===== config.mk =====
export PLATFORM = asap7
export DESIGN_NAME = beta_backward_unit
export DESIGN_NICKNAME = d
export VERILOG_FILES = /design/src/rtl/fptd_pkg.sv /design/src/rtl/beta_acs_step.sv /design/src/rtl/beta_backward_unit.sv
export SDC_FILE = /design/constraint.sdc
export NUM_CORES = 1
export LEC_CHECK = 0
export BUFFER_PORTS_ARGS = -buffer_cell BUFx3_ASAP7_75t_R
export CORE_ASPECT_RATIO = 1.75
export CORE_MARGIN = 0.5
export CORE_UTILIZATION = 43
export CORNER = BC
export DETAILED_ROUTE_END_ITERATION = 10
export GPL_ROUTABILITY_DRIVEN = 0
export PLACE_DENSITY = 0.7
export SLEW_MARGIN = 20
export SYNTH_ARGS = -nofsm -noshare
export SYNTH_HDL_FRONTEND = slang
export SYNTH_SLANG_ARGS = --single-unit

===== constraint.sdc =====
# times in ps, capacitances in fF
create_clock -name Clock -period 1260 [get_ports Clock]
set_input_delay 252 -clock Clock [delete_from_list [all_inputs] [get_ports Clock]]
set_output_delay 252 -clock Clock [all_outputs]
set_load 0.5 [all_outputs]

===== src/rtl/fptd_pkg.sv =====
// Shared definitions for the fptd max-log-MAP decoder: trellis shape, metric
// classes and the successor table used by both the alpha and beta recursions.
package fptd_pkg;

  localparam int NUM_STATES = 8;
  localparam int BM_W       = 5;
  localparam int METRIC_W   = 6;
  localparam int LIFO_DEPTH = 32;

  typedef enum logic [1:0] {G0, G2, G13, G3} metric_class_e;

  typedef enum logic [1:0] {S_IDLE, S_RUN, S_DONE} bbu_state_e;

  // States 1..7 only; state 0 is the normalization reference and always 0.
  typedef logic [NUM_STATES-1:1][METRIC_W-1:0] beta_vec_t;

  typedef struct packed {
    logic [2:0]    to_state;
    metric_class_e cls;
  } succ_t;

  localparam succ_t SUCC [NUM_STATES][2] = '{
    '{'{3'd0, G0 }, '{3'd4, G3 }},
    '{'{3'd0, G3 }, '{3'd4, G0 }},
    '{'{3'd1, G13}, '{3'd5, G2 }},
    '{'{3'd1, G2 }, '{3'd5, G13}},
    '{'{3'd2, G2 }, '{3'd6, G13}},
    '{'{3'd2, G13}, '{3'd6, G2 }},
    '{'{3'd3, G3 }, '{3'd7, G0 }},
    '{'{3'd3, G0 }, '{3'd7, G3 }}
  };

endpackage


===== src/rtl/beta_acs_step.sv =====
// One backward add-compare-select step: successor sums, max, normalization
// against state 0 and saturation back to the state-metric width.
module beta_acs_step
  import fptd_pkg::*;
#(
  parameter int N = BM_W,
  parameter int M = METRIC_W
) (
  input  logic [NUM_STATES-1:1][M-1:0] i_beta,
  input  logic [N-1:0]                 i_g2,
  input  logic [M:0]                   i_g13,
  input  logic [M:0]                   i_g3,
  output logic [NUM_STATES-1:1][M-1:0] o_beta
);

  localparam int SAT_MAX = 2**(M-1) - 1;
  localparam int SAT_MIN = -(2**(M-1));

  function automatic logic [M-1:0] bit_clip(input logic signed [M+2:0] v);
    if (int'(v) > SAT_MAX) return M'(SAT_MAX);
    if (int'(v) < SAT_MIN) return M'(SAT_MIN);
    return v[M-1:0];
  endfunction

  logic signed [M+1:0] w_b    [NUM_STATES];
  logic signed [M+1:0] w_g    [4];
  logic signed [M+1:0] w_c0   [NUM_STATES];
  logic signed [M+1:0] w_c1   [NUM_STATES];
  logic signed [M+1:0] w_bp   [NUM_STATES];
  logic signed [M+2:0] w_norm [1:NUM_STATES-1];

  always_comb begin
    w_g[G0]  = '0;
    w_g[G2]  = (M+2)'(signed'(i_g2));
    w_g[G13] = (M+2)'(signed'(i_g13));
    w_g[G3]  = (M+2)'(signed'(i_g3));
    w_b[0]   = '0;
    for (int s = 1; s < NUM_STATES; s++) w_b[s] = (M+2)'(signed'(i_beta[s]));
    for (int s = 0; s < NUM_STATES; s++) begin
      w_c0[s] = w_b[SUCC[s][0].to_state] + w_g[SUCC[s][0].cls];
      w_c1[s] = w_b[SUCC[s][1].to_state] + w_g[SUCC[s][1].cls];
      w_bp[s] = (w_c0[s] > w_c1[s]) ? w_c0[s] : w_c1[s];
    end
    // One extra bit so the difference of two extremes cannot wrap.
    o_beta = '0;
    for (int s = 1; s < NUM_STATES; s++) begin
      w_norm[s] = (M+3)'(w_bp[s]) - (M+3)'(w_bp[0]);
      o_beta[s] = bit_clip(w_norm[s]);
    end
  end

endmodule


===== src/rtl/beta_backward_unit.sv =====
// Beta recursion engine: collects branch metrics into a LIFO during the
// forward pass, then replays them newest-first producing one beta vector/cycle.
module beta_backward_unit
  import fptd_pkg::*;
#(
  parameter int N  = BM_W,
  parameter int M  = METRIC_W,
  parameter int W  = LIFO_DEPTH,
  parameter int AW = $clog2(W + 1)
) (
  input  logic                         Clock,
  input  logic                         nReset,
  input  logic                         nClear,
  input  logic                         Push,
  input  logic signed [N-1:0]          ba2,
  input  logic signed [M:0]            ba1ba3,
  input  logic signed [M:0]            ba1ba2ba3,
  input  logic                         Terminated,
  input  logic                         Start,
  output logic [NUM_STATES-1:1][M-1:0] beta_out,
  output logic                         Valid,
  output logic [AW-1:0]                Step,
  output logic                         Busy,
  output logic                         Done,
  output logic                         Overflow
);

  localparam int IW = $clog2(W);
  localparam logic [M-1:0] BETA_FLOOR = {1'b1, {(M-1){1'b0}}};

  typedef struct packed {
    logic [N-1:0] g2;
    logic [M:0]   g13;
    logic [M:0]   g3;
  } triple_t;

  bbu_state_e                   r_state, w_next_state;
  triple_t                      r_stack [W];
  logic [AW-1:0]                r_count, r_pend_step;
  logic [NUM_STATES-1:1][M-1:0] r_beta, w_beta_next;
  logic                         r_pend_v, r_done_d;
  logic [IW-1:0]                w_wr_idx, w_rd_idx;
  triple_t                      w_rd;
  logic                         w_push_ok, w_push_drop, w_start_ok, w_run, w_last;

  always_ff @(posedge Clock or negedge nReset) begin
    if (!nReset)      r_state <= S_IDLE;
    else if (!nClear) r_state <= S_IDLE;
    else              r_state <= w_next_state;
  end

  always_comb begin
    // NOTE: assigning a default first keeps every path driven, so no latch is inferred.
    w_next_state = r_state;
    case (r_state)
      S_IDLE:  if (w_start_ok) w_next_state = S_RUN;
      S_RUN:   if (w_last)     w_next_state = S_DONE;
      S_DONE:  w_next_state = S_IDLE;
      default: w_next_state = S_IDLE;
    endcase
  end

  // A push in the same cycle as Start is counted before the pass begins.
  always_comb begin
    w_run       = (r_state == S_RUN);
    w_push_ok   = (r_state == S_IDLE) && Push && (r_count != AW'(W));
    w_push_drop = Push && !w_push_ok;
    w_start_ok  = (r_state == S_IDLE) && Start && ((r_count != '0) || w_push_ok);
    w_last      = w_run && (r_count == AW'(1));
  end

  assign Busy     = (r_state != S_IDLE);
  assign w_wr_idx = IW'(r_count);
  assign w_rd_idx = IW'(r_count - AW'(1));
  assign w_rd     = r_stack[w_rd_idx];

  // NOTE: the LIFO storage has no reset; only entries below the live count are ever read.
  always_ff @(posedge Clock) begin
    if (w_push_ok) r_stack[w_wr_idx] <= '{g2: ba2, g13: ba1ba3, g3: ba1ba2ba3};
  end

  beta_acs_step #(.N(N), .M(M)) u_acs (
    .i_beta (r_beta),
    .i_g2   (w_rd.g2),
    .i_g13  (w_rd.g13),
    .i_g3   (w_rd.g3),
    .o_beta (w_beta_next)
  );

  // NOTE: non-blocking assignments make every register here sample pre-edge values.
  always_ff @(posedge Clock or negedge nReset) begin
    if (!nReset) begin
      r_count     <= '0;
      r_beta      <= '0;
      r_pend_v    <= 1'b0;
      r_pend_step <= '0;
      r_done_d    <= 1'b0;
      beta_out    <= '0;
      Valid       <= 1'b0;
      Step        <= '0;
      Done        <= 1'b0;
      Overflow    <= 1'b0;
    end else if (!nClear) begin
      r_count     <= '0;
      r_beta      <= '0;
      r_pend_v    <= 1'b0;
      r_pend_step <= '0;
      r_done_d    <= 1'b0;
      beta_out    <= '0;
      Valid       <= 1'b0;
      Step        <= '0;
      Done        <= 1'b0;
      Overflow    <= 1'b0;
    end else begin
      if (w_push_ok)  r_count <= r_count + AW'(1);
      else if (w_run) r_count <= r_count - AW'(1);
      if (w_start_ok) r_beta <= Terminated ? {(NUM_STATES-1){BETA_FLOOR}} : '0;
      else if (w_run) r_beta <= w_beta_next;
      // Output stage trails the recursion register by one cycle.
      r_pend_v    <= w_run;
      r_pend_step <= r_count - AW'(1);
      Valid       <= r_pend_v;
      if (r_pend_v) begin
        beta_out <= r_beta;
        Step     <= r_pend_step;
      end
      r_done_d <= (r_state == S_DONE);
      Done     <= r_done_d;
      Overflow <= Overflow | w_push_drop;
    end
  end

endmodule


Word-level counts from Yosys, hierarchy flattened
Memories as Yosys holds them, arrays and structs flattened.
Cells that the tools add are included.
{"block": "totals", "memories": 1, "ramBits": 608, "elab_cells": 168, "out_inout_bits": 52, "reg_bits": 109}
{"block": "classes", "bitwise_logic": 1, "addsub": 20, "eq_ne": 9, "n_mux": 80, "order_cmp": 22, "n_reduce_logical": 12}
{"memory": "r_stack", "depth": 32, "word_bits": 19, "read_ports": 1, "rd_clocked_by_memory_dff": 0, "write_ports": 1, "line": "beta_backward_unit.sv:38", "text": "triple_t r_stack [W];"}
{"cell": "$mux W42", "n": 6}
{"cell": "$mux W6", "n": 34}
{"cell": "$mux W8", "n": 8}
{"cell": "$gt A9 B6 Y1 const B", "n": 7}
{"cell": "$lt A9 B6 Y1 const B", "n": 7}
{"cell": "$sub A8 B8 Y9", "n": 7}
{"cell": "$add A6 B7 Y8", "n": 7}
{"cell": "$gt A8 B8 Y1", "n": 4}
{"cell": "$add A6 B5 Y7", "n": 4}
{"cell": "$mux W1", "n": 28}
{"cell": "$gt A1 B8 Y1 const A", "n": 1}
{"cell": "$gt A6 B8 Y1", "n": 1}
{"cell": "$gt A8 B6 Y1", "n": 1}
{"cell": "$gt A7 B6 Y1", "n": 1}
{"cell": "$add A6 B1 Y6 const B", "n": 1}
{"cell": "$eq A6 B1 Y1 const B", "n": 1}
{"cell": "$logic_and A1 B1 Y1", "n": 6}
{"cell": "$mux W2", "n": 3}
{"cell": "$ne A3 B1 Y1 const B", "n": 2}
{"cell": "$ne A6 B6 Y1 const B", "n": 1}
{"cell": "$reduce_bool A6 Y1", "n": 1}
{"cell": "$sub A6 B1 Y6 const B", "n": 1}
{"cell": "$pmux W2 S2", "n": 1}
{"cell": "$ne A3 B2 Y1 const B", "n": 1}
{"cell": "10 further kinds", "n": 10}

Logic depth before layout (Yosys ltp)
Gate-level depths: netlist (run 1).
An unclocked memory read counts as a cell.
{"block": "depth", "ltp_word": 14, "mapped_depth": 40, "mapped_depth_nobuf": 32}

Hierarchy
Synthesis (run 1) repeated with hierarchy kept, for this count alone.
{"block": "unflattened", "hier_cells": 4639, "hier_area_um2": 580.211}
{"mod": "beta_backward_unit", "cells_per_inst": 3776, "area_each_um2": 483.735, "seq_area_each_um2": 218.613, "n_inst": 1}
{"mod": "beta_acs_step", "cells_per_inst": 863, "area_each_um2": 96.476, "seq_area_each_um2": 0.000, "n_inst": 1}

Worst setup path before layout (run 1)
No wires, ideal clock.
{"block": "synth_path", "path_kind": "register to register", "from": "register r_count[0]", "to": "register r_beta[30] (netlist bit)", "synth_period_minus_slack_ps": 828.0, "path_stages_with_launch": 41, "slack_ps": 432.0, "path_buffers": 8, "t_arrival_ps": 813.3, "setup_time_ps": 14.8, "cell_sequence": "DFFASRHQNx1 BUFx6f BUFx12f BUFx6f BUFx6f BUFx6f BUFx6f BUFx2 BUFx2 NAND2x1 OA211x2 OR3x1 AND3x1 OR3x1 AND2x2 INVx1 FAx1 AO21x1 (+5 left out) INVx1 NOR2x1 OA211x2 AOI211x1 AOI21x1 AO21x1 NAND2x1 FAx1 INVx1 FAx1 INVx1 FAx1 MAJx2 MAJx2 XNOR2x2 AO21x1 AOI21x1 AO21x1"}
{"block": "synth_via", "elab_chain_cells": 14, "word_cells_on_any_way": 26}
{"item": "from (decl)", "line": "beta_backward_unit.sv:39", "text": "logic [AW-1:0] r_count, r_pend_step;"}
{"item": "from (signal assigned)", "line": "beta_backward_unit.sv:115", "text": "if (w_push_ok) r_count <= r_count + AW'(1);"}
{"item": "from (signal assigned)", "line": "beta_backward_unit.sv:116", "text": "else if (w_run) r_count <= r_count - AW'(1);"}
{"item": "$sub A6 B1 Y6"}
{"item": "$mem_v2 Z32 W19"}
{"item": "$add A6 B7 Y8 (on tied branches)", "line": "beta_acs_step.sv:40, beta_acs_step.sv:41"}
{"item": "$gt A8 B6 Y1 or $gt A1 B8 Y1 (tied branches)", "line": "beta_acs_step.sv:42", "text": "w_bp[s] = (w_c0[s] > w_c1[s]) ? w_c0[s] : w_c1[s];"}
{"item": "$mux W8", "line": "beta_acs_step.sv:42"}
{"item": "$sub A8 B8 Y9", "line": "beta_acs_step.sv:47", "text": "w_norm[s] = (M+3)'(w_bp[s]) - (M+3)'(w_bp[0]);"}
{"item": "$lt A9 B6 Y1", "line": "beta_acs_step.sv:21", "text": "if (int'(v) < SAT_MIN) return M'(SAT_MIN);"}
{"item": "$mux W1 (2 in a row)", "line": "beta_acs_step.sv:21"}
{"item": "$mux W6", "line": "beta_acs_step.sv:22", "text": "return v[M-1:0];"}
{"item": "$mux W6", "line": "beta_acs_step.sv:21"}
{"item": "$mux W42", "line": "beta_backward_unit.sv:118", "text": "else if (w_run) r_beta <= w_beta_next;"}
{"item": "$mux W42", "line": "beta_backward_unit.sv:117", "text": "if (w_start_ok) r_beta <= Terminated ? {(NUM_STATES-1){BETA_FLOOR}} : '0;"}
{"item": "$mux W42", "line": "beta_backward_unit.sv:103", "text": "end else if (!nClear) begin"}
{"item": "to (signal assigned)", "line": "beta_backward_unit.sv:117"}
{"item": "to (signal assigned)", "line": "beta_backward_unit.sv:118"}
{"item": "to (decl)", "line": "beta_backward_unit.sv:40", "text": "logic [NUM_STATES-1:1][M-1:0] r_beta, w_beta_next;"}
Parallel ways exist; a longest one is shown, timed or not. The select of a mux whose other input is x is not followed.
A chain may end at the register's enable or synchronous reset.

Worst setup path after layout (run 1)
{"block": "layout_path", "from": "register r_count[1]", "to": "register r_beta[33] (netlist bit)"}
The elaborated chain is that of the path after synthesis.

==> reports/qor.csv, run 1 <==
stage,metric,value,unit
timing,max_freq,991.3,MHz
route,vias,38050,
die,die_area,0.001406,mm²
clock_network,postCtsSetupBuffers,0,
die,rows,178,
clock_network,cts.sinks,717,
synthesis,postSynthAreaPerCell,0.1255,µm²
synthesis,ys_ff_latch,717,
critical_path,start_kind,register,
worst_hold_path,min_path_type,register to register,
timing,fin_crit_sh,80.06,%
critical_path,crit_slowest_cell,OA211x2,
route,drc,0,
clock_network,clock_path_buffers,3,
timing,hold_violations,0,
clock_network,cts_hold_buf,0,
synthesis,ys_seq_area_share,38.24,%
critical_path,path_max_fanout,92,
timing,rsz0062_at_grt,no,
critical_path,crit_type,register to register,
timing,tightestPinTransition,247.9,ps
die,start_util,43.27,%
placed_design,portBuffers,76,
timing,setup_violations,0,
timing,max-slew-margin-rel,22.52,%
timing,final_max_slew_viol_count,0,
synthesis,syn_inst,4553,
die,chipWidth,28.56,µm
synthesis,synth_area_leaders,"DFFHQNx1 31%, AO21x1 9.3%, NOR2x1 8.8%",
global_route,grt_pass1_vias,33680,
timing,skew,12.07,ps
die,num_io_pins,77,
route,drtPass1Iterations,5,
global_route,overflow,0,
route,wl_per_cell,2.657,µm
critical_path,cp.required,1316,ps
critical_path,critPathArrivalTime,1065,ps
clock_network,clk_latency,76,ps
global_route,grt_max_degree,134,
route,vias_per_cell,7.736,
clock_network,root_buffer,BUFx16f,
synthesis,netlist_area,571.6,µm²
critical_path,endpoint_kind,register,
synthesis,async_flop_share,15.20,%
global_route,grt_usage,10.89,%
critical_path,slowest_delay,67,ps
route,ant_nets,0,
placed_design,dpl.hpwl,8.612,mm
clock_network,cts_buffers,31,
synthesis,yosysTopAreaCellShare,31.02,%
route,drt_iter0_markers,985,
clock_network,cts_tree,built,
cells_and_area,drive_gt1_share,22.45,%
clock_network,ctsResizeCount,0,
synthesis,synthFlopType,DFFHQNx1,
status,status,"complete, no violations",
route,routed_wirelength,13.07,mm
cells_and_area,syn2layout_area_growth,2.783,%
cells_and_area,diodes,0,
clock_network,path_clk_slew,27,ps
synthesis,synth_top_cell_by_area,DFFHQNx1,
synthesis,synth.distinct_cells,54,
die,coreArea,0.001321,mm²
timing,setup_tns,0,ps
timing,period_needed,1009,ps
cells_and_area,nNetsFinal,4537,
global_route,grt_pass1_wl,19.30,mm
synthesis,ys_warn_count,1,
flow_run,drv_cap,0,
clock_network,cts_max_level,1,
die,die_y,49.23,µm
## layout by cell type, fill, tap and decap left out, types with 14 or more instances in the layout
| master | instances |
|---|---|
| BUFx3 | 104 |
| AND3x1 | 76 |
| FAx1 | 59 |
| DFFHQNx1 | 608 |
| AND2x2 | 77 |
| XNOR2x2 | 95 |
| TIEHIx1 | 109 |
| AOI21x1 | 26 |
| OAI21x1 | 14 |
| INVx1 | 506 |
| MAJx2 | 60 |
| OA211x2 | 379 |
| DFFASRHQNx1 | 109 |
| AO32x1 | 17 |
| OR2x2 | 34 |
| AO33x2 | 16 |
| AO221x1 | 22 |
| NOR2x1 | 578 |
| OR3x1 | 188 |
| NAND2x1 | 483 |
| OA21x2 | 122 |
| BUFx24 | 29 |
| AO21x1 | 609 |
## cell type report
type,count,area [µm²]
fill,6490,733.4
multi-input combinational,2971,301.5
sequential,717,218.6
inverter,509,22.32
clock buffer,45,15.66
tap,446,13.01
timing repair buffer,114,11.08
tie,109,4.768
clock inverter,7,0.6269
## critical path, delay by kind of cell, from the launching register on
kind / cells / cell delay [ps]
AND/OR/NAND/NOR: 6 / 103
adder cells (fa/ha/maj): 9 / 213
flip-flops: 1 / 49
AO/OA/AOI/OAI: 10 / 272
buffers and inverters: 8 / 221
XOR/XNOR: 1 / 30
## worst paths after layout
path | start | end | slack [ps] | cells past startpoint
worst max register to register | r_count[1] | r_beta[33] | 251 | 34
max in group asynchronous | nReset | r_count[5] | 932 | 2
min in group asynchronous | nReset | beta_out[8] | 187 | 1
worst min register to register | r_done_d | Done | 30 | 1
worst min-delay path | r_done_d | Done | 30 | 1
worst max-delay path | r_count[1] | r_beta[33] | 251 | 34
## cell families (layout without fill, tap and decap cells)
kind of cell,count (synthesis),after routing,synth area share [%]
XOR/XNOR,110,110,3.094
flip-flops,717,717,38.24
adder cells (fa/ha/maj),119,119,3.484
buffers and inverters,864,675,9.011
other,1,109,0.007652
AO/OA/AOI/OAI,1257,1257,23.03
AND/OR/NAND/NOR,1485,1485,23.13
## sequential cells by signal, indices dropped and copies added, names as in the netlist
register	count
Overflow	1
r_beta	42
r_pend_v	1
r_stack	608
Valid	1
Done	1
Step	6
r_state	2
r_count	6
r_done_d	1
r_pend_step	6
beta_out	42
## metal layers
| metal | wire, µm | part of all wire (%) | vias up | track usage [%] |
|---|---|---|---|---|
| M1 | - | - | 14600 | - |
| M2 | 4359 | 33 | 21450 | 22.17 |
| M3 | 7352 | 56 | 1826 | 26.27 |
| M4 | 969 | 7.4 | 172 | 1.316 |
| M5 | 384 | 2.9 | 2 | 2.341 |
| M6 | 2 | 0.015 | 0 | 0 |
| M7 | 0 | 0 | - | 0 |
## through the flow
| step | std cells | area (µm²) | worst slack (ps) | hold slack, ps | util, % |
|---|---|---|---|---|---|
| floorplan | 4661 | 576.3 | 432.0 | 32.61 | - |
| global placement | 4863 | 570.3 | 283.4 | 33.20 | 43.17 |
| CTS | 4915 | 586.6 | 302.0 | 27.20 | 44.40 |
| global route | 4918 | 587.5 | 242.7 | 29.48 | 44.48 |
| finish | 4918 | 587.5 | 251.2 | 29.69 | 44.48 |
| detailed placement | 4863 | 570.3 | 293.6 | 32.97 | 43.17 |
## Yosys cell counts (21+ instances only)
cell,instances
AO21x1,609
DFFHQNx1,608
NOR2x1,578
INVx1,506
NAND2x1,483
OA211x2,379
BUFx2,296
OR3x1,188
OA21x2,122
DFFASRHQNx1,109
XNOR2x2,95
AND2x2,77
AND3x1,76
MAJx2,60
FAx1,59
OR2x2,34
AOI21x1,26
AO221x1,22
BUFx3,21
BUFx6f,21
Power of run 1 is not shown: default switching activity piles up to over one toggle a cycle in this logic, so the estimate is an artifact.
==> inputs of run 2 (changes only) <==
Settings changed: ABC_AREA set to 1, PLACE_DENSITY 0.7 to 0.72.
Clock period 1260 ps to 925 ps, I/O delays scaled along.
==> run 2 against run 1 <==
Clock skew decreased by 1.2 ps. Core utilization up 0.96 points. Sequential share of layout area down 2.5 points. Critical endpoint is now r_beta[30]. Largest cell class unchanged.
==> reports/qor.csv, run 2 <==
stage,metric,value,unit
synthesis,synth_area_leaders,"DFFHQNx1 30%, NOR2x1 9.8%, AO21x1 7.4%",
synthesis,postSynthAreaPerCell,0.1249,µm²
die,chipWidth,29.25,µm
clock_network,clk_latency,72,ps
synthesis,ys_warn_count,1,
synthesis,syn_inst,4809,
die,num_io_pins,77,
cells_and_area,multi_input_area,326.8,µm²
critical_path,critPathArrivalTime,940,ps
timing,setup_violations,0,
worst_hold_path,min_path_type,register to register,
synthesis,yosysTopAreaCellShare,29.52,%
status,status,"complete, no violations",
cells_and_area,syn2layout_area_growth,4.804,%
cells_and_area,top_register,r_stack,
placed_design,dpl_cell_area,609.6,µm²
cells_and_area,fillers,6884,
clock_network,path_clk_slew,22,ps
synthesis,synth.distinct_cells,47,
critical_path,crit_cells,37,
timing,rsz0062_at_grt,no,
route,drtPass1Iterations,4,
global_route,overflow,0,
timing,fin_crit_sh,96.01,%
synthesis,ys_seq_area_share,36.40,%
die,die_y,50.44,µm
global_route,grt_pass1_vias,37210,
route,routed_wirelength,15.31,mm
die,rows,182,
global_route,grt_usage,12.31,%
timing,setup_tns,0,ps
placed_design,portBuffers,76,
clock_network,postCtsSetupBuffers,0,
cells_and_area,fin_area,629.4,µm²
synthesis,synthFlopType,DFFHQNx1,
timing,final_max_slew_viol_count,0,
clock_network,cts_tree,built,
critical_path,crit_top_cell,INVx1,
cells_and_area,layout_commonest_cell,NOR2x1,
critical_path,reg2reg_depth,37,
global_route,grt_pass1_wl,22.24,mm
clock_network,ctsResizeCount,0,
timing,tightestPinTransition,223.2,ps
placed_design,dpl.hpwl,10.77,mm
synthesis,synthAdderAreaFrac,2.289,%
timing,hold_violations,0,
cells_and_area,diodes,0,
timing,max_freq,1126,MHz
die,die_area,0.001475,mm²
critical_path,slowest_delay,82,ps
critical_path,start_kind,register,
synthesis,synth_commonest_cells,"673 x NOR2x1, 663 x INVx1, 608 x DFFHQNx1, 508 x AO21x1, 454 x NAND2x1",
die,start_util,43.36,%
synthesis,netlist_area,600.6,µm²
flow_run,drv_cap,0,
critical_path,path_delay_family,compound AO/OA/AOI/OAI gates,
clock_network,root_buffer,BUFx16f,
clock_network,cts_hold_buf,0,
synthesis,ys_ff_latch,717,
cells_and_area,largest_reg_flops,608,
route,vias,41430,
timing,skew,10.84,ps
synthesis,synth_compound_area_share,29.25,%
clock_network,cts.sinks,717,
critical_path,path_max_fanout,21,
clock_network,clock_path_buffers,3,
synthesis,post-synth-top-count-cell,NOR2x1,
timing,period_needed,888.1,ps
critical_path,crit_slowest_cell,DFFASRHQNx1,
synthesis,synth_comb_area_leader,compound AO/OA/AOI/OAI gates,
timing,max-slew-margin-rel,30.24,%
timing,final.setup.worst_slack,36.86,ps
synthesis,synth_xor_area_share,1.979,%
placed_design,dp_slack,61.23,ps
clock_network,cts_max_level,2,
critical_path,endpoint_kind,register,
critical_path,crit_type,register to register,
synthesis,yosys.area_share.simple,20.87,%
cells_and_area,nNetsFinal,4886,
route,drt_iter0_markers,896,
route,ant_nets,0,
cells_and_area,top_regs,"r_stack (608), beta_out (42), r_beta (42)",
cells_and_area,final_cell_mix,"670 x NOR2x1, 663 x INVx1, 608 x DFFHQNx1",
die,coreArea,0.001385,mm²
cells_and_area,register_area,218.6,µm²
critical_path,cp.required,977,ps
critical_path,critPathBufInv,9,
route,vias_per_cell,7.840,
clock_network,cts_buffers,34,
route,wl_per_cell,2.897,µm
global_route,grt_max_degree,66,
route,drc,0,
synthesis,synth_top_cell_by_area,DFFHQNx1,
synthesis,async_flop_share,15.20,%
worst_hold_path,hold_path_depth,2,
cells_and_area,drive_gt1_share,15.00,%
==> run 2: layer usage <==
metal / global-route usage, % / routed length, µm / vias up
M1: - / - / 15370
M2: 23.77 / 4701 / 23450
M3: 29.79 / 8660 / 2322
M4: 1.627 / 1264 / 285
M5: 3.741 / 682 / 2
M6: 0 / 0 / 0
M7: 0 / 0 / -
==> run 2: cells by family (layout without fill, tap and decap cells) <==
logic type / count (synthesis) / count (layout)
xor+xnor: 74 / 74
flops: 717 / 717
fa+ha+maj: 72 / 72
compound gates: 1594 / 1594
simple gates: 1352 / 1352
other cells: 1 / 109
buf+inv: 999 / 910
==> run 2: path summary, 6_finish.rpt <==
check / slack, ps / endpoint / startpoint
min in group asynchronous: 125 / beta_out[9] / nReset
min reg2reg: 36 / Step[3] / r_pend_step[3]
min: 36 / Step[3] / r_pend_step[3]
max in group asynchronous: 656 / r_pend_step[3] / nReset
max: 37 / r_beta[30] / r_count[0]
max reg2reg: 37 / r_beta[30] / r_count[0]
==> run 2: layout make-up <==
class | instances | share of cell area, %
inverters | 677 | 4.756
clock inverters | 11 | 0.3637
clock buffers | 51 | 2.782
well taps | 456 | 2.113
tie cells | 109 | 0.7575
repair buffers | 171 | 2.571
flip-flops and latches | 717 | 34.73
multi-input cells | 3092 | 51.93
==> run 2: through the flow <==
step                utilization, %  instances  hold WS, ps
floorplan                        -       4917        35.36
global placement             44.01       5222        36.27
detailed placement           44.01       5222        36.58
CTS                          45.44       5284        35.86
global route                 45.44       5284        37.66
finish                       45.44       5284        36.45
==> run 2: tightest hold or removal path: stages (launching register included) <==
cell and delay [ps]:
DFFASRHQNx1 38, INVx1 5, AO22x1 13
Power of run 2 is left out for the same reason.
==> inputs of run 3 (changes only) <==
Settings changed: ABC_AREA 1 to unset.
==> run 3 against run 2 <==
Final area fell by 6.2%. Die area is 4.7% lower. Non-clock buffer count decreased by 32. Via count down 7.4%. Hold slack lost 2.8 ps. Routed wire length is 16% lower.
==> reports/qor.csv, run 3 (same netlist as run 1, synthesis figures left out) <==
stage,metric,value,unit
cells_and_area,final_cell_mix,"609 x AO21x1, 608 x DFFHQNx1, 578 x NOR2x1",
critical_path,crit_slowest_cell,DFFASRHQNx1,
timing,fin_crit_sh,96.04,%
timing,rsz0062_at_grt,no,
route,wl_per_cell,2.600,µm
critical_path,r2r_slack,37,ps
cells_and_area,nNetsFinal,4562,
clock_network,cts.sinks,717,
timing,final_max_slew_viol_count,0,
worst_hold_path,min_to,Done,
route,drt_iter0_markers,916,
die,die_y,49.23,µm
clock_network,clock_path_buffers,3,
cells_and_area,drive_gt1_share,22.95,%
critical_path,reg2reg_to,r_beta[10],
timing,max-slew-margin-rel,31.88,%
global_route,grt_max_degree,128,
die,start_util,43.27,%
status,status,"complete, no violations",
timing,period_needed,888.3,ps
cells_and_area,syn2layout_area_growth,3.273,%
critical_path,critPathArrivalTime,957,ps
route,routed_wirelength,12.86,mm
timing,max_freq,1126,MHz
placed_design,portBuffers,76,
timing,tightestPinTransition,218.0,ps
critical_path,start_kind,register,
clock_network,cts_buffers,31,
die,chipWidth,28.56,µm
critical_path,slowest_delay,77,ps
route,drtPass1Iterations,5,
die,num_io_pins,77,
cells_and_area,top_regs,"r_stack (608), beta_out (42), r_beta (42)",
route,ant_nets,0,
die,rows,178,
global_route,grt_usage,10.73,%
route,drc,0,
clock_network,clk_latency,80,ps
die,coreArea,0.001321,mm²
clock_network,root_buffer,BUFx16f,
clock_network,path_clk_slew,18,ps
critical_path,path_max_fanout,25,
timing,skew,13.35,ps
clock_network,cts_max_level,1,
clock_network,cts_tree,built,
clock_network,cts_hold_buf,0,
route,vias,38360,
placed_design,dpl.hpwl,8.786,mm
timing,setup_violations,0,
clock_network,postCtsSetupBuffers,0,
cells_and_area,largest_reg_flops,608,
critical_path,regToRegStartpoint,r_count[2],
flow_run,drv_cap,0,
route,vias_per_cell,7.753,
critical_path,cp.required,994,ps
clock_network,ctsResizeCount,0,
timing,setup_tns,0,ps
cells_and_area,diodes,0,
worst_hold_path,min_from,r_done_d,
cells_and_area,top_register,r_stack,
timing,hold_violations,0,
global_route,grt_pass1_wl,19.20,mm
cells_and_area,layout_commonest_cell,AO21x1,
worst_hold_path,hold_path_depth,1,
critical_path,endpoint_kind,register,
die,die_area,0.001406,mm²
global_route,grt_pass1_vias,34250,
critical_path,crit_type,register to register,
critical_path,reg2reg_depth,29,
global_route,overflow,0,
worst_hold_path,min_path_type,register to register,
[run 3: how the worst max path moves through the flow]
stage                     startpoint         end  slack, ps  cells past startpoint
final                     r_count[2]  r_beta[10]         37                     29
after global routing      r_count[2]   r_beta[8]         17                     29
after CTS                 r_count[2]  r_beta[10]         46                     29
after detailed placement  r_count[2]  r_beta[10]         52                     29
after global placement    r_count[2]  r_beta[10]         59                     29
after floorplan           r_count[0]  r_beta[30]         97                     40
[run 3: metrics by stage]
| step | worst slack, ps | std cells | hold WS [ps] | utilization (%) | cell area [µm²] |
|---|---|---|---|---|---|
| floorplan | 96.98 | 4661 | 32.61 | - | 576.3 |
| finish | 36.65 | 4947 | 33.65 | 44.69 | 590.3 |
| CTS | 46.18 | 4946 | 33.65 | 44.66 | 590.0 |
| global route | 17.27 | 4947 | 34.84 | 44.69 | 590.3 |
| global placement | 59.24 | 4890 | 33.38 | 43.38 | 573.1 |
| detailed placement | 52.41 | 4890 | 33.80 | 43.38 | 573.1 |
[run 3: worst max-delay path, delay by kind of cell (launching register included)]
kind / cells / cell delay [ps]
XOR/XNOR: 1 / 60
AND/OR/NAND/NOR: 8 / 212
flip-flops: 1 / 77
buffers and inverters: 2 / 58
AO/OA/AOI/OAI: 13 / 309
adder cells (fa/ha/maj): 5 / 149
[run 3: layout make-up]
class,count,area (µm²)
fillers,6415,730.6
multi-input cells,2971,301.5
tie cells,109,4.768
repair buffers,139,13.21
inverters,509,22.32
well taps,446,13.01
flip-flops and latches,717,218.6
clock buffers,45,15.50
clock inverters,11,1.458
[run 3: per-layer routing]
layer | share of wire (%) | track usage, % | vias to the layer above | wire [µm]
M7 | 0 | 0 | - | 0
M6 | 0 | 0 | 0 | 0
M5 | 2.4 | 1.937 | 0 | 305
M4 | 7.8 | 1.216 | 176 | 999
M3 | 57 | 26.19 | 1982 | 7310
M2 | 33 | 21.87 | 21550 | 4246
M1 | - | - | 14650 | -
Power of run 3 is left out for the same reason.
